`src/rtl/abz_pkg.sv`:
```
// Shared definitions for the ABZ encoder chain: FSM states, step encodings and
// the count width shared with the quadrature counter stage.
package abz_pkg;

    localparam int ABZ_BIT_LENGTH = 12;

    typedef enum logic [1:0] {
        IDLE    = 2'd0,
        PRIME   = 2'd1,
        MEASURE = 2'd2
    } state_t;

    // Two's-complement step codes so the accumulator can sign-extend them.
    localparam logic [1:0] STEP_0  = 2'b00;
    localparam logic [1:0] STEP_P1 = 2'b01;
    localparam logic [1:0] STEP_M1 = 2'b11;

endpackage

```
`src/rtl/abz_step_decode.sv`:
```
// Combinational decode of one count step: +1, -1, 0, or a discontinuity.
// Differences are taken modulo 2^BIT_LENGTH so counter wrap decodes as a step.
module abz_step_decode
    import abz_pkg::*;
#(
    parameter int BIT_LENGTH = ABZ_BIT_LENGTH
)(
    input  logic [BIT_LENGTH-1:0] i_prev,
    input  logic [BIT_LENGTH-1:0] i_cnt,
    output logic [1:0]            o_step,
    output logic                  o_jump
);

    logic [BIT_LENGTH-1:0] w_diff;

    assign w_diff = i_cnt - i_prev;

    always_comb begin
        o_step = STEP_0;
        o_jump = 1'b0;
        if (w_diff == BIT_LENGTH'(1)) begin
            o_step = STEP_P1;
        end else if (w_diff == '1) begin
            o_step = STEP_M1;
        end else if (w_diff != '0) begin
            o_jump = 1'b1;
        end
    end

endmodule

```
`src/rtl/abz_speed_meas.sv`:
```
// Windowed speed measurement behind the ABZ counter: sums count steps over
// WIN_LEN clocks and reports a saturated signed speed with status flags.
module abz_speed_meas
    import abz_pkg::*;
#(
    parameter int BIT_LENGTH    = ABZ_BIT_LENGTH,
    parameter int WIN_WIDTH     = 16,
    parameter int ACC_WIDTH     = 16,
    parameter int STILL_WINDOWS = 4
)(
    input  logic                  CLK,
    input  logic                  ARSTN,
    input  logic                  EN,
    input  logic [BIT_LENGTH-1:0] CNT_IN,
    input  logic [WIN_WIDTH-1:0]  WIN_LEN,
    output logic [ACC_WIDTH-1:0]  SPEED_OUT,
    output logic                  SPEED_VALID,
    output logic                  DIR_OUT,
    output logic                  STANDSTILL,
    output logic                  JUMP_FLAG,
    output logic                  SAT_FLAG
);

    localparam int SC_W = $clog2(STILL_WINDOWS + 1);
    localparam logic [SC_W-1:0] C_STILL = SC_W'(STILL_WINDOWS);
    localparam logic signed [ACC_WIDTH:0] C_MAX = {2'b00, {(ACC_WIDTH-1){1'b1}}};
    localparam logic signed [ACC_WIDTH:0] C_MIN = -C_MAX;

    state_t                       r_state;
    state_t                       w_state_next;
    logic [BIT_LENGTH-1:0]        r_prev;
    logic signed [ACC_WIDTH-1:0]  r_acc;
    logic [WIN_WIDTH-1:0]         r_wcnt;
    logic                         r_jump_seen;
    logic                         r_sat_seen;
    logic [SC_W-1:0]              r_still;

    logic [1:0]                   w_step;
    logic                         w_jump;
    logic signed [ACC_WIDTH:0]    w_step_ext;
    logic signed [ACC_WIDTH:0]    w_sum;
    logic signed [ACC_WIDTH-1:0]  w_acc_sat;
    logic                         w_clip;
    logic                         w_win_zero;
    logic                         w_terminal;

    abz_step_decode #(
        .BIT_LENGTH (BIT_LENGTH)
    ) u_step_decode (
        .i_prev (r_prev),
        .i_cnt  (CNT_IN),
        .o_step (w_step),
        .o_jump (w_jump)
    );

    assign w_win_zero = (WIN_LEN == '0);
    assign w_terminal = (r_state == MEASURE) && EN && (r_wcnt == '0);

    always_comb begin
        w_step_ext = '0;
        if (w_step == STEP_P1) begin
            w_step_ext = (ACC_WIDTH+1)'(1);
        end else if (w_step == STEP_M1) begin
            w_step_ext = '1;
        end
    end

    // One guard bit lets the sum be compared against the symmetric limits.
    assign w_sum  = $signed({r_acc[ACC_WIDTH-1], r_acc}) + w_step_ext;
    assign w_clip = (w_sum > C_MAX) || (w_sum < C_MIN);

    always_comb begin
        w_acc_sat = w_sum[ACC_WIDTH-1:0];
        if (w_sum > C_MAX) begin
            w_acc_sat = C_MAX[ACC_WIDTH-1:0];
        end else if (w_sum < C_MIN) begin
            w_acc_sat = C_MIN[ACC_WIDTH-1:0];
        end
    end

    always_comb begin
        w_state_next = r_state;
        case (r_state)
            IDLE:    if (EN && !w_win_zero) w_state_next = PRIME;
            PRIME:   w_state_next = (EN && !w_win_zero) ? MEASURE : IDLE;
            MEASURE: if (!EN || (w_terminal && w_win_zero)) w_state_next = IDLE;
            default: w_state_next = IDLE;
        endcase
    end

    always_ff @(posedge CLK or negedge ARSTN) begin
        if (!ARSTN) begin
            r_state <= IDLE;
        end else begin
            r_state <= w_state_next;
        end
    end

    always_ff @(posedge CLK or negedge ARSTN) begin
        if (!ARSTN) begin
            r_prev      <= '0;
            r_acc       <= '0;
            r_wcnt      <= '0;
            r_jump_seen <= 1'b0;
            r_sat_seen  <= 1'b0;
            r_still     <= '0;
            SPEED_OUT   <= '0;
            SPEED_VALID <= 1'b0;
            DIR_OUT     <= 1'b0;
            STANDSTILL  <= 1'b0;
            JUMP_FLAG   <= 1'b0;
            SAT_FLAG    <= 1'b0;
        end else begin
            r_prev      <= CNT_IN;
            SPEED_VALID <= 1'b0;
            case (r_state)
                PRIME: begin
                    r_acc       <= '0;
                    r_jump_seen <= 1'b0;
                    r_sat_seen  <= 1'b0;
                    r_wcnt      <= WIN_LEN - 1'b1;
                end
                MEASURE: begin
                    // With EN low the partial window is simply abandoned.
                    if (w_terminal) begin
                        SPEED_OUT   <= w_acc_sat;
                        JUMP_FLAG   <= r_jump_seen | w_jump;
                        SAT_FLAG    <= r_sat_seen | w_clip;
                        SPEED_VALID <= 1'b1;
                        if (w_acc_sat != '0) begin
                            DIR_OUT    <= ~w_acc_sat[ACC_WIDTH-1];
                            r_still    <= '0;
                            STANDSTILL <= 1'b0;
                        end else if (r_still != C_STILL) begin
                            r_still    <= r_still + 1'b1;
                            STANDSTILL <= ((r_still + 1'b1) == C_STILL);
                        end
                        r_acc       <= '0;
                        r_jump_seen <= 1'b0;
                        r_sat_seen  <= 1'b0;
                        r_wcnt      <= WIN_LEN - 1'b1;
                    end else if (EN) begin
                        r_acc       <= w_acc_sat;
                        r_jump_seen <= r_jump_seen | w_jump;
                        r_sat_seen  <= r_sat_seen | w_clip;
                        r_wcnt      <= r_wcnt - 1'b1;
                    end
                end
                default: ;
            endcase
        end
    end

endmodule

```
`config.mk`:
```
export PLATFORM = asap7
export DESIGN_NAME = abz_speed_meas
export DESIGN_NICKNAME = d
export VERILOG_FILES = /design/src/rtl/abz_pkg.sv /design/src/rtl/abz_step_decode.sv /design/src/rtl/abz_speed_meas.sv
export SDC_FILE = /design/constraint.sdc
export NUM_CORES = 1
export LEC_CHECK = 0
export BUFFER_PORTS_ARGS = -buffer_cell BUFx2_ASAP7_75t_R
export CAP_MARGIN = 10
export CORE_ASPECT_RATIO = 1.4
export CORE_MARGIN = 2.5
export CORE_UTILIZATION = 56
export CORNER = WC
export CTS_BUF_LIST = BUFx8_ASAP7_75t_R
export DETAILED_ROUTE_END_ITERATION = 16
export HOLD_SLACK_MARGIN = 15.0
export MAX_ROUTING_LAYER = M5
export PLACE_DENSITY_LB_ADDON = 0.05
export SLEW_MARGIN = 25
export SYNTH_ARGS = -nofsm -noshare
export SYNTH_HDL_FRONTEND = slang
export SYNTH_HIERARCHICAL = 1
export SYNTH_MINIMUM_KEEP_SIZE = 0
export SYNTH_SLANG_ARGS = --single-unit
```
`constraint.sdc`:
```
# times in ps, capacitances in fF
create_clock -name CLK -period 1340 [get_ports CLK]
set_clock_uncertainty 10 [all_clocks]
set_input_delay 201 -clock CLK [delete_from_list [all_inputs] [get_ports CLK]]
set_output_delay 201 -clock CLK [all_outputs]
set_load 1 [all_outputs]
```
`asap7_excerpts/config.mk`:
```
# Excerpt of asap7/config.mk
# The design's config.mk overrides what is set with ?=.
export DONT_USE_CELLS          = *x1p*_ASAP7* *xp*_ASAP7*
export DONT_USE_CELLS          += SDF* ICG*
export IO_PLACER_H             ?= M4
export IO_PLACER_V             ?= M5
export MIN_ROUTING_LAYER       ?= M2
export MIN_CLK_ROUTING_LAYER   ?= M4
export MAX_ROUTING_LAYER       ?= M7
```
`asap7_excerpts/tech.lef`:
```
# Excerpt of asap7/lef/asap7_tech_1x_201209.lef
LAYER M2
  TYPE ROUTING ;
  DIRECTION HORIZONTAL ;
  WIDTH 0.018 ;
  PITCH 0.045 0.036 ;
END M2
LAYER M3
  TYPE ROUTING ;
  DIRECTION VERTICAL ;
  PITCH 0.036 ;
  WIDTH 0.018 ;
END M3
LAYER M4
  TYPE ROUTING ;
  DIRECTION HORIZONTAL ;
  PITCH 0.048 ;
  WIDTH 0.024 ;
END M4
LAYER M5
  TYPE ROUTING ;
  DIRECTION VERTICAL ;
  PITCH 0.048 ;
  WIDTH 0.024 ;
END M5
LAYER M6
  TYPE ROUTING ;
  DIRECTION HORIZONTAL ;
  PITCH 0.064 ;
  WIDTH 0.032 ;
END M6
LAYER M7
  TYPE ROUTING ;
  DIRECTION VERTICAL ;
  PITCH 0.064 ;
  WIDTH 0.032 ;
  TYPE ROUTING ;
  DIRECTION VERTICAL ;
END M7
# Excerpt of asap7/lef/asap7sc7p5t_28_R_1x_220121a.lef
SITE asap7sc7p5t
  CLASS CORE ;
  SIZE 0.054 BY 0.270 ;
END asap7sc7p5t
```
`asap7_excerpts/setRC.tcl`:
```
# Excerpt of asap7/setRC.tcl
# kohm/um and fF/um, for estimates until the routed wires are extracted.
set_layer_rc -layer M2 -resistance 4.62311E-02 -capacitance 1.84542E-01
set_layer_rc -layer M3 -resistance 3.63251E-02 -capacitance 1.53955E-01
set_layer_rc -layer M4 -resistance 2.03083E-02 -capacitance 1.89434E-01
set_layer_rc -layer M5 -resistance 1.93005E-02 -capacitance 1.71593E-01
set_layer_rc -layer M6 -resistance 1.18619E-02 -capacitance 1.76146E-01
set_layer_rc -layer M7 -resistance 1.25311E-02 -capacitance 1.47030E-01
set_wire_rc -signal -resistance 3.23151E-02 -capacitance 1.73323E-01
set_wire_rc -clock -resistance 5.13971E-02 -capacitance 1.44549E-01
```
`asap7_excerpts/cells.lib`:
```
/* Excerpt of the cell library that the flow read, with its values unchanged. Cells: for some kinds
   of gate, the type with the most instances after synthesis of run 1. Some cells of the worst setup
   path after layout of run 1 are included. Delay tables are given for some arcs of that path, cut
   to the rows and columns near its slews and loads. Of an arc's conditions, only those that set its
   delay on the path are kept. Units and nominal conditions, the same in each file, are given once.
   Other cells, attributes and tables are omitted. */
/* asap7/lib/NLDM/asap7sc7p5t_AO_RVT_SS_nldm_211120.lib.gz */
library (asap7sc7p5t_AO_RVT_SS_nldm_211120) {
  delay_model : table_lookup;
  capacitive_load_unit (1,ff);
  leakage_power_unit : "1pW";
  time_unit : "1ps";
  voltage_unit : "1V";
  input_threshold_pct_fall : 50;
  input_threshold_pct_rise : 50;
  nom_temperature : 100;
  nom_voltage : 0.63;
  output_threshold_pct_fall : 50;
  output_threshold_pct_rise : 50;
  slew_lower_threshold_pct_fall : 10;
  slew_lower_threshold_pct_rise : 10;
  slew_upper_threshold_pct_fall : 90;
  slew_upper_threshold_pct_rise : 90;
  operating_conditions (PVT_0P63V_100C) {
    process : 1;
    temperature : 100;
    voltage : 0.63;
  }
  cell (AO21x1_ASAP7_75t_R) {
    area : 0.08748;
    leakage_power () {
      value : 1595.57;
    }
    pin (Y) {
      direction : output;
      function : "(A1 * A2) + (B)";
      max_capacitance : 46.08;
    }
    pin (A1) {
      direction : input;
      capacitance : 0.514506;
      rise_capacitance : 0.514506;
      fall_capacitance : 0.50706;
    }
    pin (A2) {
      direction : input;
      capacitance : 0.528252;
      rise_capacitance : 0.528014;
      fall_capacitance : 0.528252;
    }
    pin (B) {
      direction : input;
      capacitance : 0.529141;
      rise_capacitance : 0.525341;
      fall_capacitance : 0.529141;
    }
  }
}
/* asap7/lib/NLDM/asap7sc7p5t_INVBUF_RVT_SS_nldm_220122.lib.gz */
library (asap7sc7p5t_INVBUF_RVT_SS_nldm_211120) {
  cell (INVx1_ASAP7_75t_R) {
    area : 0.04374;
    leakage_power () {
      value : 707.158;
    }
    pin (Y) {
      direction : output;
      function : "!A";
      max_capacitance : 46.08;
    }
    pin (A) {
      direction : input;
      capacitance : 0.578766;
      rise_capacitance : 0.578766;
      fall_capacitance : 0.578112;
    }
  }
}
/* asap7/lib/NLDM/asap7sc7p5t_OA_RVT_SS_nldm_211120.lib.gz */
library (asap7sc7p5t_OA_RVT_SS_nldm_211120) {
  lu_table_template (delay_template_7x7_x1) {
    variable_1 : input_net_transition;
    variable_2 : total_output_net_capacitance;
  }
  cell (OA21x2_ASAP7_75t_R) {
    area : 0.10206;
    leakage_power () {
      value : 2495.68;
    }
    pin (Y) {
      direction : output;
      function : "(A1 * B) + (A2 * B)";
      max_capacitance : 92.16;
      timing () {
        related_pin : "A1";
        timing_sense : positive_unate;
        timing_type : combinational;
        cell_rise (delay_template_7x7_x1) {
          index_1 ("20, 40");
          index_2 ("1.44, 2.88, 5.76");
          values ( \
            "35.1807, 40.9632, 51.1013", \
            "41.7221, 47.4843, 57.5448" \
          );
        }
      }
    }
    pin (A1) {
      direction : input;
      capacitance : 0.513005;
      rise_capacitance : 0.508331;
      fall_capacitance : 0.513005;
    }
    pin (A2) {
      direction : input;
      capacitance : 0.542924;
      rise_capacitance : 0.542924;
      fall_capacitance : 0.542145;
    }
    pin (B) {
      direction : input;
      capacitance : 0.531608;
      rise_capacitance : 0.531608;
      fall_capacitance : 0.525547;
    }
  }
}
/* asap7/lib/NLDM/asap7sc7p5t_SEQ_RVT_SS_nldm_220123.lib */
library (asap7sc7p5t_SEQ_RVT_SS_nldm_220123) {
  cell (DFFASRHQNx1_ASAP7_75t_R) {
    area : 0.37908;
    leakage_power () {
      value : 4004.39;
    }
    pin (QN) {
      direction : output;
      function : "IQN";
      max_capacitance : 46.08;
    }
    pin (CLK) {
      direction : input;
      capacitance : 0.433982;
      rise_capacitance : 0.433982;
      fall_capacitance : 0.433396;
    }
    pin (D) {
      direction : input;
      capacitance : 0.527811;
      rise_capacitance : 0.527811;
      fall_capacitance : 0.521693;
    }
    pin (RESETN) {
      direction : input;
      capacitance : 0.704025;
      rise_capacitance : 0.704025;
      fall_capacitance : 0.701066;
    }
    pin (SETN) {
      direction : input;
      capacitance : 1.02641;
      rise_capacitance : 1.02641;
      fall_capacitance : 1.0259;
    }
    ff (IQN,IQNN) {
      clear : "!SETN";
      clocked_on : "CLK";
      next_state : "!D";
      preset : "!RESETN";
    }
  }
}
/* asap7/lib/NLDM/asap7sc7p5t_SIMPLE_RVT_SS_nldm_211120.lib.gz */
library (asap7sc7p5t_SIMPLE_RVT_SS_nldm_211120) {
  lu_table_template (delay_template_7x7_x1) {
    variable_1 : input_net_transition;
    variable_2 : total_output_net_capacitance;
  }
  cell (FAx1_ASAP7_75t_R) {
    area : 0.20412;
    pin (CON) {
      direction : output;
      function : "(!A * !B) + (!A * !CI) + (!B * !CI)";
      max_capacitance : 46.08;
      timing () {
        related_pin : "B";
        timing_sense : negative_unate;
        timing_type : combinational;
        when : "(!A * CI)";
        cell_rise (delay_template_7x7_x1) {
          index_1 ("10, 20, 40");
          index_2 ("0.72, 1.44");
          values ( \
            "32.6253, 42.1087", \
            "35.271, 44.8425", \
            "41.2688, 50.8346" \
          );
        }
      }
    }
    pin (SN) {
      direction : output;
      function : "(A * B * !CI) + (A * !B * CI) + (!A * B * CI) + (!A * !B * !CI)";
      max_capacitance : 46.08;
    }
    pin (A) {
      direction : input;
      capacitance : 1.68142;
      rise_capacitance : 1.68142;
      fall_capacitance : 1.67812;
    }
    pin (B) {
      direction : input;
      capacitance : 1.83977;
      rise_capacitance : 1.83875;
      fall_capacitance : 1.83977;
    }
    pin (CI) {
      direction : input;
      capacitance : 1.3961;
      rise_capacitance : 1.3915;
      fall_capacitance : 1.3961;
    }
  }
  cell (OR2x2_ASAP7_75t_R) {
    area : 0.08748;
    pin (Y) {
      direction : output;
      function : "(A) + (B)";
      max_capacitance : 92.16;
      timing () {
        related_pin : "B";
        timing_sense : positive_unate;
        timing_type : combinational;
        cell_fall (delay_template_7x7_x1) {
          index_1 ("5, 10, 20, 40");
          index_2 ("1.44, 2.88");
          values ( \
            "34.7275, 39.9326", \
            "35.9717, 41.1937", \
            "38.7949, 44.0292", \
            "45.0362, 50.2291" \
          );
        }
      }
    }
    pin (A) {
      direction : input;
      capacitance : 0.473034;
      rise_capacitance : 0.464643;
      fall_capacitance : 0.473034;
    }
    pin (B) {
      direction : input;
      capacitance : 0.486821;
      rise_capacitance : 0.486821;
      fall_capacitance : 0.485815;
    }
  }
  cell (XNOR2x2_ASAP7_75t_R) {
    area : 0.16038;
    pin (Y) {
      direction : output;
      function : "(A * B) + (!A * !B)";
      max_capacitance : 92.16;
      timing () {
        related_pin : "A";
        timing_sense : negative_unate;
        timing_type : combinational;
        when : "!B";
        cell_fall (delay_template_7x7_x1) {
          index_1 ("10, 20, 40");
          index_2 ("1.44, 2.88");
          values ( \
            "52.5217, 58.1019", \
            "55.9613, 61.532", \
            "62.1239, 67.681" \
          );
        }
      }
    }
    pin (A) {
      direction : input;
      capacitance : 0.902191;
      rise_capacitance : 0.901377;
      fall_capacitance : 0.902191;
    }
    pin (B) {
      direction : input;
      capacitance : 0.858791;
      rise_capacitance : 0.858791;
      fall_capacitance : 0.773648;
    }
  }
}
```
After elaboration in Yosys (flattened, before gate mapping). Cells that the tools add are included.

Add/sub/neg operators: 5. Order comparisons: 2. Equal/unequal tests: 11. Muxes and demuxes: 31. Bitwise logic cells: 3. Reductions and logical operators: 20.

Operators with widths (number): $mux W16 (6); $pmux W16 S2 (2); $mux W17 (2); $logic_not A16 Y1 (2); $sub A16 B1 Y16 const B (2); $add A16 B17 Y17 (1); $gt A17 B16 Y1 const B (1); $lt A17 B16 Y1 const B (1); $reduce_bool A16 Y1 (1); $eq A12 B1 Y1 const B (1); $eq A12 B12 Y1 const B (1); $reduce_bool A12 Y1 (1); $sub A12 B12 Y12 (1); $mux W1 (11); $mux W2 (5); $mux W3 (2); $ne A3 B3 Y1 const B (2); $pmux W2 S3 (1); $reduce_and A2 Y1 (3); $reduce_and A3 Y1 (2); $eq A2 B1 Y1 const B (2); $eq A2 B2 Y1 const B (2); $logic_and A1 B1 Y1 (4); $pmux W1 S2 (2); other kinds (10) (14).

Register bits after elaboration: 72. Input bits: 31. Output and inout port bits: 21. Word-level logic and storage cells: 85.

Depth between registers and ports, before layout. Gate-level depths: netlist of run 1.

Depth in word-level cells: 14. Depth in mapped cells: 30. Mapped depth without buffers: 27.

Modules after synthesis. Netlist of run 1, hierarchy kept.

Modules (own cells, without submodules): abz_speed_meas (times used 1, cells an instance 519, area an instance 70.975 µm², sequential area each 27.294 µm²); abz_step_decode (times used 1, cells an instance 133, area an instance 15.236 µm², sequential area each 0.000 µm²).

Least setup slack after synthesis of run 1. Ideal clock, no wire load.

Path type: in2reg. Start point: input port CNT_IN[0]. End point: register STANDSTILL. Library setup time: 38.5 ps. Data arrival time: 1407.5 ps. Data required time: 1291.5 ps. Slack: -116.0 ps. Stages on the path: 27. Buffers on the path: 2. Path through: OR2x2 -> FAx1 -> INVx1 -> MAJx2 -> MAJx2 -> XOR2x2 -> AND5x2 -> AND4x1 -> AND5x1 -> AO32x1 -> BUFx3 -> BUFx4f -> NAND2x2 -> INVx3 -> OR5x1 -> AO22x1 -> OA21x2 -> AND4x1 -> OAI21x1 -> OAI21x1 -> FAx1 -> NOR2x1 -> OA21x2 -> NAND2x1 -> OR5x2 -> OR5x1 -> OAI21x1.

Word-level cells in the longest chain between the ends: 14. Elaborated cells on any way between the ends: 18. Classes of those cells: add/sub (2); order compare (2); eq/ne (4); mux (7); reduce/logical (3).

Ends and longest elaborated chain: start, declared (line abz_speed_meas.sv:14) `input logic [BIT_LENGTH-1:0] CNT_IN,`; $sub A12 B12 Y12 * (line abz_step_decode.sv:16) `assign w_diff = i_cnt - i_prev;`; $eq A12 B12 Y1 (line abz_step_decode.sv:23) `end else if (w_diff == '1) begin`; $mux W2 (line abz_step_decode.sv:23); $mux W2 * (line abz_step_decode.sv:21) `if (w_diff == BIT_LENGTH'(1)) begin`; via w_step[0] (line abz_speed_meas.sv:38) `logic [1:0] w_step;`; $eq A2 B2 Y1 (line abz_speed_meas.sv:63) `end else if (w_step == STEP_M1) begin`; $mux W17 (line abz_speed_meas.sv:63); $mux W17 * (line abz_speed_meas.sv:61) `if (w_step == STEP_P1) begin`; $add A16 B17 Y17 * (line abz_speed_meas.sv:69) `assign w_sum = $signed({r_acc[ACC_WIDTH-1], r_acc}) + w_step_ext;`; $lt A17 B16 Y1 (line abz_speed_meas.sv:76) `end else if (w_sum < C_MIN) begin`; $mux W16 (line abz_speed_meas.sv:76); $mux W16 * (line abz_speed_meas.sv:74) `if (w_sum > C_MAX) begin`; $reduce_bool A16 Y1 * (line abz_speed_meas.sv:130) `if (w_acc_sat != '0) begin`; $reduce_bool A2 Y1 (no source line); $reduce_and A3 Y1 (no source line); end signal, assigned (line abz_speed_meas.sv:136) `STANDSTILL <= ((r_still + 1'b1) == C_STILL);`; end, declared (line abz_speed_meas.sv:19) `output logic STANDSTILL,`.

Mark *: on every way through the listed nets, which the timed path passes. The rest lies on a longest branch. A chain may end at the register's enable or synchronous reset.

Worst setup path after layout of run 1. Ends and elaborated chain as after synthesis.

Cells and area after synthesis of run 1, for the excerpt's cell types.
Instances and area: INVx1 (number 75, area of all instances 3.280 µm²); DFFASRHQNx1 (number 72, area of all instances 27.294 µm²); OA21x2 (number 50, area of all instances 5.103 µm²); AO21x1 (number 42, area of all instances 3.674 µm²); XNOR2x2 (number 35, area of all instances 5.613 µm²); OR2x2 (number 15, area of all instances 1.312 µm²); FAx1 (number 3, area of all instances 0.612 µm²); other types (45) (number 360, area of all instances 39.322 µm²); all cells (number 652, area of all instances 86.212 µm²).

Cell delays on the worst setup path of the routed design of run 1. Extracted parasitics: loads include the wires, and delays are computed at the effective capacitance, not at the whole load.

Path type: in2reg. Input arrival: 201.0 ps.

Arcs: BUFx2 (arc A->Y, transitions fall->fall, input wire delay 0.0 ps, input slew 0.1 ps, load 1.06 fF, cell delay 24.9 ps, output arrival 225.9 ps); OR2x2 (arc B->Y, transitions fall->fall, input wire delay 0.0 ps, input slew 12.9 ps, load 1.90 fF, cell delay 38.4 ps, output arrival 264.3 ps); FAx1 (arc B->CON, transitions fall->rise, input wire delay 0.1 ps, input slew 20.0 ps, load 1.25 fF, cell delay 42.2 ps, output arrival 306.7 ps); INVx1 (arc A->Y, transitions rise->fall, input wire delay 0.1 ps, input slew 67.3 ps, load 0.93 fF, cell delay 24.3 ps, output arrival 331.1 ps); MAJx2 (arc C->Y, transitions fall->fall, input wire delay 0.1 ps, input slew 25.3 ps, load 1.52 fF, cell delay 47.3 ps, output arrival 378.4 ps); AO221x1 (arc B1->Y, transitions fall->fall, input wire delay 0.1 ps, input slew 19.3 ps, load 2.52 fF, cell delay 56.8 ps, output arrival 435.3 ps); NAND2x2 (arc B->Y, transitions fall->rise, input wire delay 0.2 ps, input slew 37.6 ps, load 3.57 fF, cell delay 31.0 ps, output arrival 466.4 ps); XNOR2x2 (arc A->Y, transitions rise->fall, input wire delay 0.2 ps, input slew 37.2 ps, load 2.28 fF, cell delay 64.5 ps, output arrival 531.1 ps); AND4x1 (arc C->Y, transitions fall->fall, input wire delay 0.1 ps, input slew 23.3 ps, load 0.66 fF, cell delay 28.7 ps, output arrival 559.9 ps); AND5x1 (arc A->Y, transitions fall->fall, input wire delay 0.1 ps, input slew 12.6 ps, load 1.02 fF, cell delay 32.2 ps, output arrival 592.1 ps); AO32x1 (arc B2->Y, transitions fall->fall, input wire delay 0.1 ps, input slew 16.9 ps, load 3.25 fF, cell delay 62.1 ps, output arrival 654.3 ps); NAND2x2 (arc B->Y, transitions fall->rise, input wire delay 0.4 ps, input slew 44.1 ps, load 3.08 fF, cell delay 31.2 ps, output arrival 685.9 ps); [... 2 more ...]; AO22x1 (arc B2->Y, transitions rise->rise, input wire delay 0.1 ps, input slew 21.6 ps, load 1.13 fF, cell delay 38.2 ps, output arrival 807.8 ps); OA21x2 (arc B->Y, transitions rise->rise, input wire delay 0.1 ps, input slew 25.4 ps, load 1.24 fF, cell delay 35.8 ps, output arrival 843.6 ps); AND4x1 (arc D->Y, transitions rise->rise, input wire delay 0.1 ps, input slew 18.8 ps, load 1.03 fF, cell delay 49.0 ps, output arrival 892.6 ps); OAI21x1 (arc A2->Y, transitions rise->fall, input wire delay 0.1 ps, input slew 29.4 ps, load 1.21 fF, cell delay 19.2 ps, output arrival 911.9 ps); OAI21x1 (arc B->Y, transitions fall->rise, input wire delay 0.1 ps, input slew 45.1 ps, load 1.78 fF, cell delay 23.9 ps, output arrival 935.9 ps); FAx1 (arc A->SN, transitions rise->fall, input wire delay 0.1 ps, input slew 44.0 ps, load 1.69 fF, cell delay 97.7 ps, output arrival 1033.8 ps); NOR2x1 (arc A->Y, transitions fall->rise, input wire delay 0.1 ps, input slew 86.1 ps, load 0.67 fF, cell delay 26.7 ps, output arrival 1060.6 ps); OA21x2 (arc A1->Y, transitions rise->rise, input wire delay 0.1 ps, input slew 28.3 ps, load 1.53 fF, cell delay 38.2 ps, output arrival 1098.9 ps); NAND2x1 (arc B->Y, transitions rise->fall, input wire delay 0.1 ps, input slew 22.6 ps, load 0.64 fF, cell delay 13.7 ps, output arrival 1112.7 ps); OR5x2 (arc C->Y, transitions fall->fall, input wire delay 0.1 ps, input slew 13.8 ps, load 3.10 fF, cell delay 94.0 ps, output arrival 1206.8 ps); OR5x1 (arc A->Y, transitions fall->fall, input wire delay 0.2 ps, input slew 42.3 ps, load 2.53 fF, cell delay 81.0 ps, output arrival 1288.0 ps); OAI21x1 (arc B->Y, transitions fall->rise, input wire delay 0.2 ps, input slew 47.0 ps, load 0.71 fF, cell delay 18.1 ps, output arrival 1306.4 ps).

Data arrival time: 1306.4 ps. Data required time: 1375.8 ps. Slack: 69.4 ps.

==> results of run 1 <==
[power breakdown]
part           internal [mW]  switching (mW)  total (mW)  leakage [nW]
Combinational         0.0227          0.0256      0.0493           929
Sequential            0.0479         0.00741      0.0555           170
Clock                 0.0215          0.0204      0.0420          40.9
[layer usage]
layer	wire length, µm	track usage [%]
M5	68	1.99
M4	112	2.03
M7	0	-
M3	1020	16.5
M6	0	-
M2	573	12.9
[logic make-up (layout without fill, tap and decap cells)]
logic type | count (synthesis) | after routing
AOI/OAI and AO/OA | 191 | 191
xor gates and xnor gates | 53 | 53
adders and majority gates | 10 | 10
buffers and inverters | 117 | 180
DFF | 72 | 72
other | 1 | 72
and+or+nand+nor | 208 | 208
[sequential cells by signal, indices dropped and copies added, names as in the netlist, 2 cells and up]
name,flops
SPEED_OUT,16
r_acc,16
r_prev,12
r_state,2
r_still,3
r_wcnt,16
[worst reg2reg max path, stage by stage (launching register included)]
cell and delay, ps:
DFFASRHQNx1 89, INVx1 32, INVx2 19, OR2x2 41, FAx1 42, INVx1 24
MAJx2 47, AO221x1 57, NAND2x2 31, XNOR2x2 65, AND4x1 29, AND5x1 32
AO32x1 62, NAND2x2 32, BUFx3 41, AO31x2 43, AO22x1 38, OA21x2 36
AND4x1 49, OAI21x1 19, OAI21x1 24, FAx1 98, NOR2x1 27, OA21x2 38
NAND2x1 14, OR5x2 94, OR5x1 81, OAI21x1 18
[area by class of cell]
type	count	area (µm²)
Clock buffer	10	1.75
Clock inverter	6	0.714
Fill cell	838	50.6
Inverter	80	3.65
Multi-Input combinational cell	462	52.4
Sequential cell	72	27.3
Tap cell	106	3.09
Tie cell	72	3.15
Timing Repair Buffer	84	6.53
[stage by stage]
| step | util [%] | area, µm² | cells | hold slack, ps |
|---|---|---|---|---|
| floorplan | - | 89.4 | 723 | 67.9 |
| global placement | 64.2 | 95.7 | 874 | 71.3 |
| detailed placement | 64.4 | 96.1 | 876 | 72.6 |
| CTS | 66.1 | 98.5 | 892 | 73.4 |
| global route | 66.1 | 98.5 | 892 | 75.9 |
| finish | 66.1 | 98.5 | 892 | 72.3 |
[cell usage in the layout (no fill, tap or decap), drive strengths merged, types with 2 or more instances in the layout]
| cell type | count |
|---|---|
| AO32 | 10 |
| NOR3 | 5 |
| AO221 | 5 |
| AOI21 | 16 |
| AOI211 | 4 |
| INV | 85 |
| FA | 3 |
| AO22 | 5 |
| OR2 | 15 |
| XNOR2 | 36 |
| OA31 | 2 |
| OR4 | 10 |
| OR5 | 10 |
| XOR2 | 17 |
| AND5 | 5 |
| OA21 | 50 |
| NAND3 | 4 |
| AO21 | 43 |
| OAI22 | 15 |
| NAND2 | 38 |
| NOR2 | 18 |
| AND3 | 27 |
| DFFASRHQN | 72 |
| BUF | 94 |
| AOI22 | 8 |
| AND4 | 18 |
| AND2 | 35 |
| TIEHI | 72 |
| AO31 | 2 |
| OA211 | 3 |
| OR3 | 23 |
| OAI21 | 22 |
| MAJ | 7 |
[worst paths after layout]
path	start	endpoint	slack, ps	cells past startpoint
setup / recovery	CNT_IN[0]	STANDSTILL	69	26
setup reg to reg	r_prev[0]	STANDSTILL	77	27
hold reg to reg	r_still[2]	r_still[2]	72	1
min in group asynchronous	ARSTN	SPEED_OUT[10]	146	1
hold / removal	r_still[2]	r_still[2]	72	1
max in group asynchronous	ARSTN	SPEED_OUT[14]	970	2
==> results.toml, run 1 <==
[route]
drtIter0Drc = 130
dr.pass1.iters = 4
wl_um = 1770
drc_errors = 0
drtAntennaViolNets = 0
viasPerCell = 7.20
vias = 6419
post_drt_wl_per_cell_um = 1.98

[place]
dp_hpwl_um = 1400
port_buffers = 51
dp_slack_ps = -16.6
gp_congestion = 0.693

[run_status]
outcome = "completed"

[timing]
grt_setup_unrepaired = "no"
tns_ps = 0
setup_viol = 0
setup_ws_ps = 69.4
tightest_slew_ps = 222
layout_worst_path_cycle_share_pct = 94.8
fmax_mhz = 787
hold_viol_final = 0
relSlewSlack_pct = 30.5
slew_viol_final = 0
fin_crit_ps = 1271

[clock_tree]
cts_setup_buffers = 0
ctsHoldBuffers = 0
path_clk_slew_ps = 27
clock_latency_ps = 78
h-tree-depth = 3
cts_buffer_depth = 2
numCtsBuffers = 9
root_buffer = "BUFx8"
cts_tree = "built"
cts_resized = 0
clock_sinks = 72

[grt]
grt_overflow_total = 0
grt_start_max_net_pins = 45
grtUsageTotal_pct = 9.07
grt_pass1_vias = 5962
grt_pass1_wl_um = 2870

[final_layout]
num_antenna_cells = 0
nNetsFinal = 815
layout-drive-gt1-share_pct = 36.1
areaGrowthSynthToFinish_pct = 14.3

[synthesis]
synth_top_area_cell = "DFFASRHQNx1"
yosysMostFrequentCell = "INVx1"
synth_cells = 652
synth_compound_area_share_pct = 25.8
netlist.area_leader.share_pct = 31.7
synth_cell_type_count = 52
synth_common_cells = "INVx1, DFFASRHQNx1, OA21x2"
syn_area_um2 = 86.2
synth_fa_ha_area_share_pct = 1.78
seq_area_frac_synth_pct = 31.7
synth_comb_area_leader = "compound AO/OA/AOI/OAI gates"
synthArstFlopShare_pct = 100
avgSynthCellArea_um2 = 0.132
yosys_warnings = 33
netlist_top_cells_area = "DFFASRHQNx1, XNOR2x2, OA21x2"
ys.flop_type = "DFFASRHQNx1"
synth-xor-area-share_pct = 9.89
ys_seq_elements = 72
yosys.area_share.simple_pct = 23.3

[min_path]
hp-class = "reg -> reg"

[power_and_ir_drop]
p_leak_nw = 1140
power_uw = 147
power_density_nw_per_um2 = 1490
peakVddDrop_mv = 0.640

[critical_path]
cp_max_fo = 6
cp_data_arrival_time_ps = 1306
required_ps = 1376
critical_path.max_stage_delay_ps = 98
cpMostUsedCell = "OAI21x1"
worst-path-buf-inv = 3
endpoint_kind = "flip-flop"
crit_family = "simple AND/OR/NAND/NOR gates"
criticalPathCategory = "in -> reg"
critical_path.slowest_cell = "FAx1"
critPathLaunchType = "input port"

[floorplanning]
dieArea_um2 = 305
die_h_um = 19.7
start_util_pct = 57.8
fp.coreArea_um2 = 149
die_w_um = 15.5
rows = 53
ios = 52

[flow_run]
cap_violations = 0
Power figures use the tool's default switching activity.
==> inputs of run 2 (changes only) <==
==> constraint.sdc (replaced) <==
# times in ps, capacitances in fF
create_clock -name CLK -period 1340 [get_ports CLK]
set_clock_uncertainty 10 [all_clocks]
set_input_delay 134 -clock CLK [delete_from_list [all_inputs] [get_ports CLK]]
set_output_delay 134 -clock CLK [all_outputs]
set_load 1 [all_outputs]
==> run 2 against run 1 <==
Compared with the run above:
- utilization is 0.65 points lower
- largest cell class unchanged
- critical path depth is 1 higher
- via count is 0.84% lower
- global-route usage is 0.066 points higher
- critical endpoint unchanged
- combinational power is 3% lower
==> results.toml, run 2 (same netlist as run 1, synthesis figures left out) <==
[run_status]
outcome = "completed"

[min_path]
hp-class = "in -> reg"
min_from = "CNT_IN[11]"

[route]
drc_errors = 0
post_drt_wl_per_cell_um = 2.05
drtIter0Drc = 193
viasPerCell = 7.23
dr.pass1.iters = 4
vias = 6365
dr_wl_m3_um = 1020
drtAntennaViolNets = 0
m4WireLength_um = 133
wl_m2_um = 580
wl_um = 1800

[power_and_ir_drop]
peakVddDrop_mv = 0.818
power_frac_seq_pct = 37.7
p_leak_nw = 1100
swShare_pct = 38.1
p_clk_share_pct = 29.7
p_int_uw = 90.0
p_sw_uw = 56.0
power_density_nw_per_um2 = 1510
combPwrFrac_pct = 32.6

[place]
gp_congestion = 0.632
port_buffers = 51
place_area_um2 = 94.5
dp_hpwl_um = 1410

[floorplanning]
fp.coreArea_um2 = 149
die_w_um = 15.5
rows = 53
dieArea_um2 = 305
ios = 52
die_h_um = 19.7
start_util_pct = 57.8

[final_layout]
nNetsFinal = 803
final_area_um2 = 97.6
areaGrowthSynthToFinish_pct = 13.2
utilization_pct = 65.4
final_common_cell = "INVx1"
layout-drive-gt1-share_pct = 35.1
largestRegisters = "SPEED_OUT: 16 flops, r_acc: 16 flops, r_wcnt: 16 flops"
layout_common_cells = "INVx1, DFFASRHQNx1, TIEHIx1"
num_antenna_cells = 0

[clock_tree]
root_buffer = "BUFx8"
numCtsBuffers = 9
h-tree-depth = 3
clock_latency_ps = 79
path_clk_slew_ps = 26
ctsHoldBuffers = 0
clock_sinks = 72
cts_tree = "built"
cts_buffer_depth = 2

[grt]
grt_start_max_net_pins = 45
grt_overflow_total = 0
grt_pass1_wl_um = 2870
grt_use_m2_pct = 13.3
use_m4_pct = 1.85
grt_util_m3_pct = 16.6
grtUsageTotal_pct = 9.14
grt_pass1_vias = 5913
grt-busiest-layer = "M3"

[critical_path]
crit_path_start = "r_prev[0]"
reg2reg_from = "r_prev[0]"
cp_max_fo = 7
critPathLaunchType = "flip-flop"
criticalPathCategory = "reg -> reg"
cp_data_arrival_time_ps = 1330
endpoint_kind = "flip-flop"
required_ps = 1376

[timing]
setup_viol = 0
tns_ps = 0
hold_viol_final = 0
slew_viol_final = 0
layout_worst_path_cycle_share_pct = 96.6
fin_crit_ps = 1294
relSlewSlack_pct = 31.4
fmax_mhz = 773
grt_setup_unrepaired = "no"
tightest_slew_ps = 219

[flow_run]
cap_violations = 0
## run 2: cell count changes in the layout (fill, tap and decap cells not counted), moves of 2 or more
cell    delta
BUFx2      -7
BUFx6f     -3
INVx3      -2
INVx4      +2
## run 2: worst paths after layout
path / slack, ps / cells past startpoint / end
max: 46 / 27 / STANDSTILL
min: 53 / 1 / r_prev[11]
max reg2reg: 46 / 27 / STANDSTILL
min reg2reg: 72 / 1 / r_wcnt[1]
max in group asynchronous: 1034 / 2 / r_acc[4]
min in group asynchronous: 72 / 1 / SPEED_OUT[11]
## run 2: layout make-up
cell class / instances / area (µm²)
multi-input combinational: 462 / 52.4
fill: 817 / 51.6
sequential: 72 / 27.3
timing repair buffer: 72 / 5.29
inverter: 80 / 3.65
tie: 72 / 3.15
tap: 106 / 3.09
clock buffer: 9 / 1.57
clock inverter: 7 / 1.17
## run 2: what timing repair did
action                                  CTS  global route
setup buffers                             0             4
gates resized for setup                   0             0
endpoints found under the setup margin    0            18
## run 2: metal layers
layer  up-vias  share of wire [%]
M1        2436                  -
M2        3528                 32
M3         336                 57
M4          65                7.4
M5           0                3.4
M6           0                  0
M7           -                  0
## run 2: power groups by stage
stage | logic (mW) | clock network (mW) | registers (mW)
6_report | 0.0479 | 0.0437 | 0.0555
3_5_place_dp | 0.0475 | 0 | 0.0565
5_1_grt | 0.0502 | 0.0456 | 0.0561
3_3_place_gp | 0.0469 | 0 | 0.0561
2_1_floorplan | 0.0411 | 0 | 0.0552
4_1_cts | 0.0478 | 0.0439 | 0.0555
## run 2: critical path, stage by stage, from the launching register on
cell,delay [ps]
DFFASRHQNx1,87
INVx1,29
INVx2,18
OR2x2,41
FAx1,41
INVx1,24
MAJx2,47
MAJx2,44
XOR2x2,52
AND5x2,51
AND4x1,44
AND5x1,57
AND2x2,44
INVx2,25
OA31x2,46
OR3x1,51
AO22x1,47
OA21x2,34
AND4x1,32
OAI21x1,23
OAI21x1,27
FAx1,94
NOR2x1,25
OA21x2,44
NAND2x1,15
OR5x2,103
OR5x1,85
OAI21x1,18
## run 2: per-stage QoR
step           cells  hold slack, ps  total power, mW  worst slack [ps]
5_1_grt          880            49.2            0.152              1.57
4_1_cts          876            51.1            0.147              11.8
2_1_floorplan    723            67.9           0.0964             -28.6
6_report         880            53.0            0.147              45.7
3_5_place_dp     860            71.5            0.104             -17.0
3_3_place_gp     860            71.2            0.103              3.44
==> inputs of run 3 (changes only) <==
--- a/config.mk
+++ b/config.mk
@@ -19,6 +19,4 @@
 export SLEW_MARGIN = 25
 export SYNTH_ARGS = -nofsm -noshare
 export SYNTH_HDL_FRONTEND = slang
-export SYNTH_HIERARCHICAL = 1
-export SYNTH_MINIMUM_KEEP_SIZE = 0
 export SYNTH_SLANG_ARGS = --single-unit
==> run 3 against run 2 <==
Compared with the run above:
- register-to-register slack better by 64 ps
- sequential cell count stayed put
- first-iteration DRC count fell by 14%
- maximum frequency up 5.2%
- clock power fell by 4%
- critical path type unchanged
- largest cell class unchanged
==> results.toml, run 3 <==
[power_and_ir_drop]
swShare_pct = 39.1
power_frac_seq_pct = 35.5
peakVddDrop_mv = 0.806
p_sw_uw = 61.8
p_clk_share_pct = 26.6
p_leak_nw = 1110
power_density_nw_per_um2 = 1630
p_int_uw = 95.2
combPwrFrac_pct = 37.9

[synthesis]
syn_area_um2 = 86.0
seq_area_frac_synth_pct = 31.7
ys.flop_type = "DFFASRHQNx1"
synth_top_area_cell = "DFFASRHQNx1"
netlist_top_cells_area = "DFFASRHQNx1, OAI21x1, AND3x1"
synth_cells = 651
yosys_warnings = 1
yosysMostFrequentCell = "DFFASRHQNx1"
ys_seq_elements = 72
synthArstFlopShare_pct = 100
netlist.area_leader.share_pct = 31.7
avgSynthCellArea_um2 = 0.132
synth_common_cells = "DFFASRHQNx1, INVx1, AND3x1"
synth_cell_type_count = 45

[critical_path]
crit_path_start = "r_prev[0]"
cp_data_arrival_time_ps = 1271
critical_path.max_stage_delay_ps = 108
worstPathCellList = "OR2x2, FAx1, XNOR2x1, XNOR2x2, OR2x2, OR2x2, OR4x1, OR5x2, INVx3, OA21x2, FAx1, OR5x1, OA22x2, OA21x2, AO21x1, XNOR2x2, AND5x1, AND5x1, AND4x1, AND4x1, AO21x2"
critPathLaunchType = "flip-flop"
criticalPathCategory = "reg -> reg"
endpoint_kind = "flip-flop"
reg2reg_from = "r_prev[0]"
cpMostUsedCell = "OR2x2"
critical_path.slowest_cell = "DFFASRHQNx1"
required_ps = 1381
cp_max_fo = 6

[timing]
relSlewSlack_pct = 31.7
fin_crit_ps = 1230
layout_worst_path_cycle_share_pct = 91.8
grt_setup_unrepaired = "no"
fmax_mhz = 813
tightest_slew_ps = 218
hold_viol_final = 0
slew_viol_final = 0
setup_viol = 0
tns_ps = 0

[grt]
grt_pass1_wl_um = 2890
grtUsageTotal_pct = 9.17
grt_start_max_net_pins = 50
grt_overflow_total = 0
grt_pass1_vias = 6032

[floorplanning]
die_w_um = 15.5
start_util_pct = 57.7
dieArea_um2 = 304
ios = 52
die_h_um = 19.7
fp.coreArea_um2 = 149
rows = 53

[clock_tree]
ctsHoldBuffers = 0
clock_latency_ps = 78
clock_sinks = 72
cts_resized = 0
cts_setup_buffers = 0
numCtsBuffers = 9
path_clk_slew_ps = 28
cts_tree = "built"
root_buffer = "BUFx8"
h-tree-depth = 3
cts_buffer_depth = 2

[final_layout]
num_antenna_cells = 0
areaGrowthSynthToFinish_pct = 12.7
final_area_um2 = 96.9
layout_common_cells = "DFFASRHQNx1, TIEHIx1, INVx1"
largestRegisters = "SPEED_OUT: 16 flops, r_acc: 16 flops, r_wcnt: 16 flops"
nNetsFinal = 796
layout-drive-gt1-share_pct = 30.5

[route]
wl_m2_um = 601
dr.pass1.iters = 4
wl_um = 1790
dr_wl_m3_um = 990
routed.top_layer = "M5"
drtIter0Drc = 166
post_drt_wl_per_cell_um = 2.05
viasPerCell = 7.31
vias = 6386
drtAntennaViolNets = 0
drc_errors = 0
m4WireLength_um = 130

[place]
place_area_um2 = 93.8
port_buffers = 51
dp_hpwl_um = 1420
gp_congestion = 0.637

[min_path]
hp-class = "in -> async"

[run_status]
outcome = "completed"

[flow_run]
cap_violations = 0
[run 3: critical path, delay by kind of cell (launching register included)]
family                   cells  cell delay, ps
AND/OR/NAND/NOR             10             632
flip-flops                   1             108
AO/OA/AOI/OAI                5             176
XOR/XNOR                     3             165
adder cells (fa/ha/maj)      2              84
buffers and inverters        1              25
[run 3: worst paths after layout]
check / endpoint / cells after the start / slack, ps
worst max-delay path: r_still[0] / 21 / 110
worst min-delay path: SPEED_VALID / 1 / 41
worst max register to register: r_still[0] / 21 / 110
worst min register to register: SAT_FLAG / 1 / 73
max in group asynchronous: r_prev[4] / 2 / 1141
min in group CLK: r_prev[11] / 1 / 50
[run 3: cell families (layout without fill, tap and decap cells)]
group / count (synthesis) / count (layout) / synth area share, %
AO/OA/AOI/OAI: 206 / 206 / 27.4
flip-flops: 72 / 72 / 31.7
AND/OR/NAND/NOR: 214 / 214 / 23.4
XOR/XNOR: 51 / 51 / 9.56
adder cells (fa/ha/maj): 7 / 7 / 1.24
buffers and inverters: 100 / 146 / 6.58
other: 1 / 72 / 0.0509
[run 3: power by group through the flow]
stage | Clock, mW | Combinational, mW | Sequential (mW)
6_report | 0.0420 | 0.0599 | 0.0561
3_3_place_gp | 0 | 0.0567 | 0.0568
3_5_place_dp | 0 | 0.0579 | 0.0571
4_1_cts | 0.0423 | 0.0580 | 0.0562
5_1_grt | 0.0439 | 0.0631 | 0.0569
2_1_floorplan | 0 | 0.0511 | 0.0557
[run 3: final cells by class]
class	count	area (µm²)
Multi-Input combinational cell	478	53.0
Clock inverter	7	0.875
Clock buffer	9	1.57
Fill cell	841	52.2
Sequential cell	72	27.3
Tie cell	72	3.15
Tap cell	106	3.09
Timing Repair Buffer	61	4.90
Inverter	69	3.05
[run 3: through the flow]
stage / worst slack, ps / util (%) / total power [mW] / std cells / hold WS (ps)
floorplan: 111 / - / 0.107 / 722 / 67.8
global placement: 66.1 / 62.9 / 0.113 / 854 / 70.8
detailed placement: 56.7 / 62.9 / 0.115 / 854 / 73.3
CTS: 110 / 64.5 / 0.157 / 870 / 48.2
global route: 76.5 / 65.0 / 0.164 / 874 / 39.4
finish: 110 / 65.0 / 0.158 / 874 / 41.1
[run 3: layer usage]
metal	up-vias	global-route usage [%]
M7	-	-
M6	0	-
M5	0	2.43
M4	47	1.92
M3	278	16.0
M2	3599	13.5
M1	2462	-
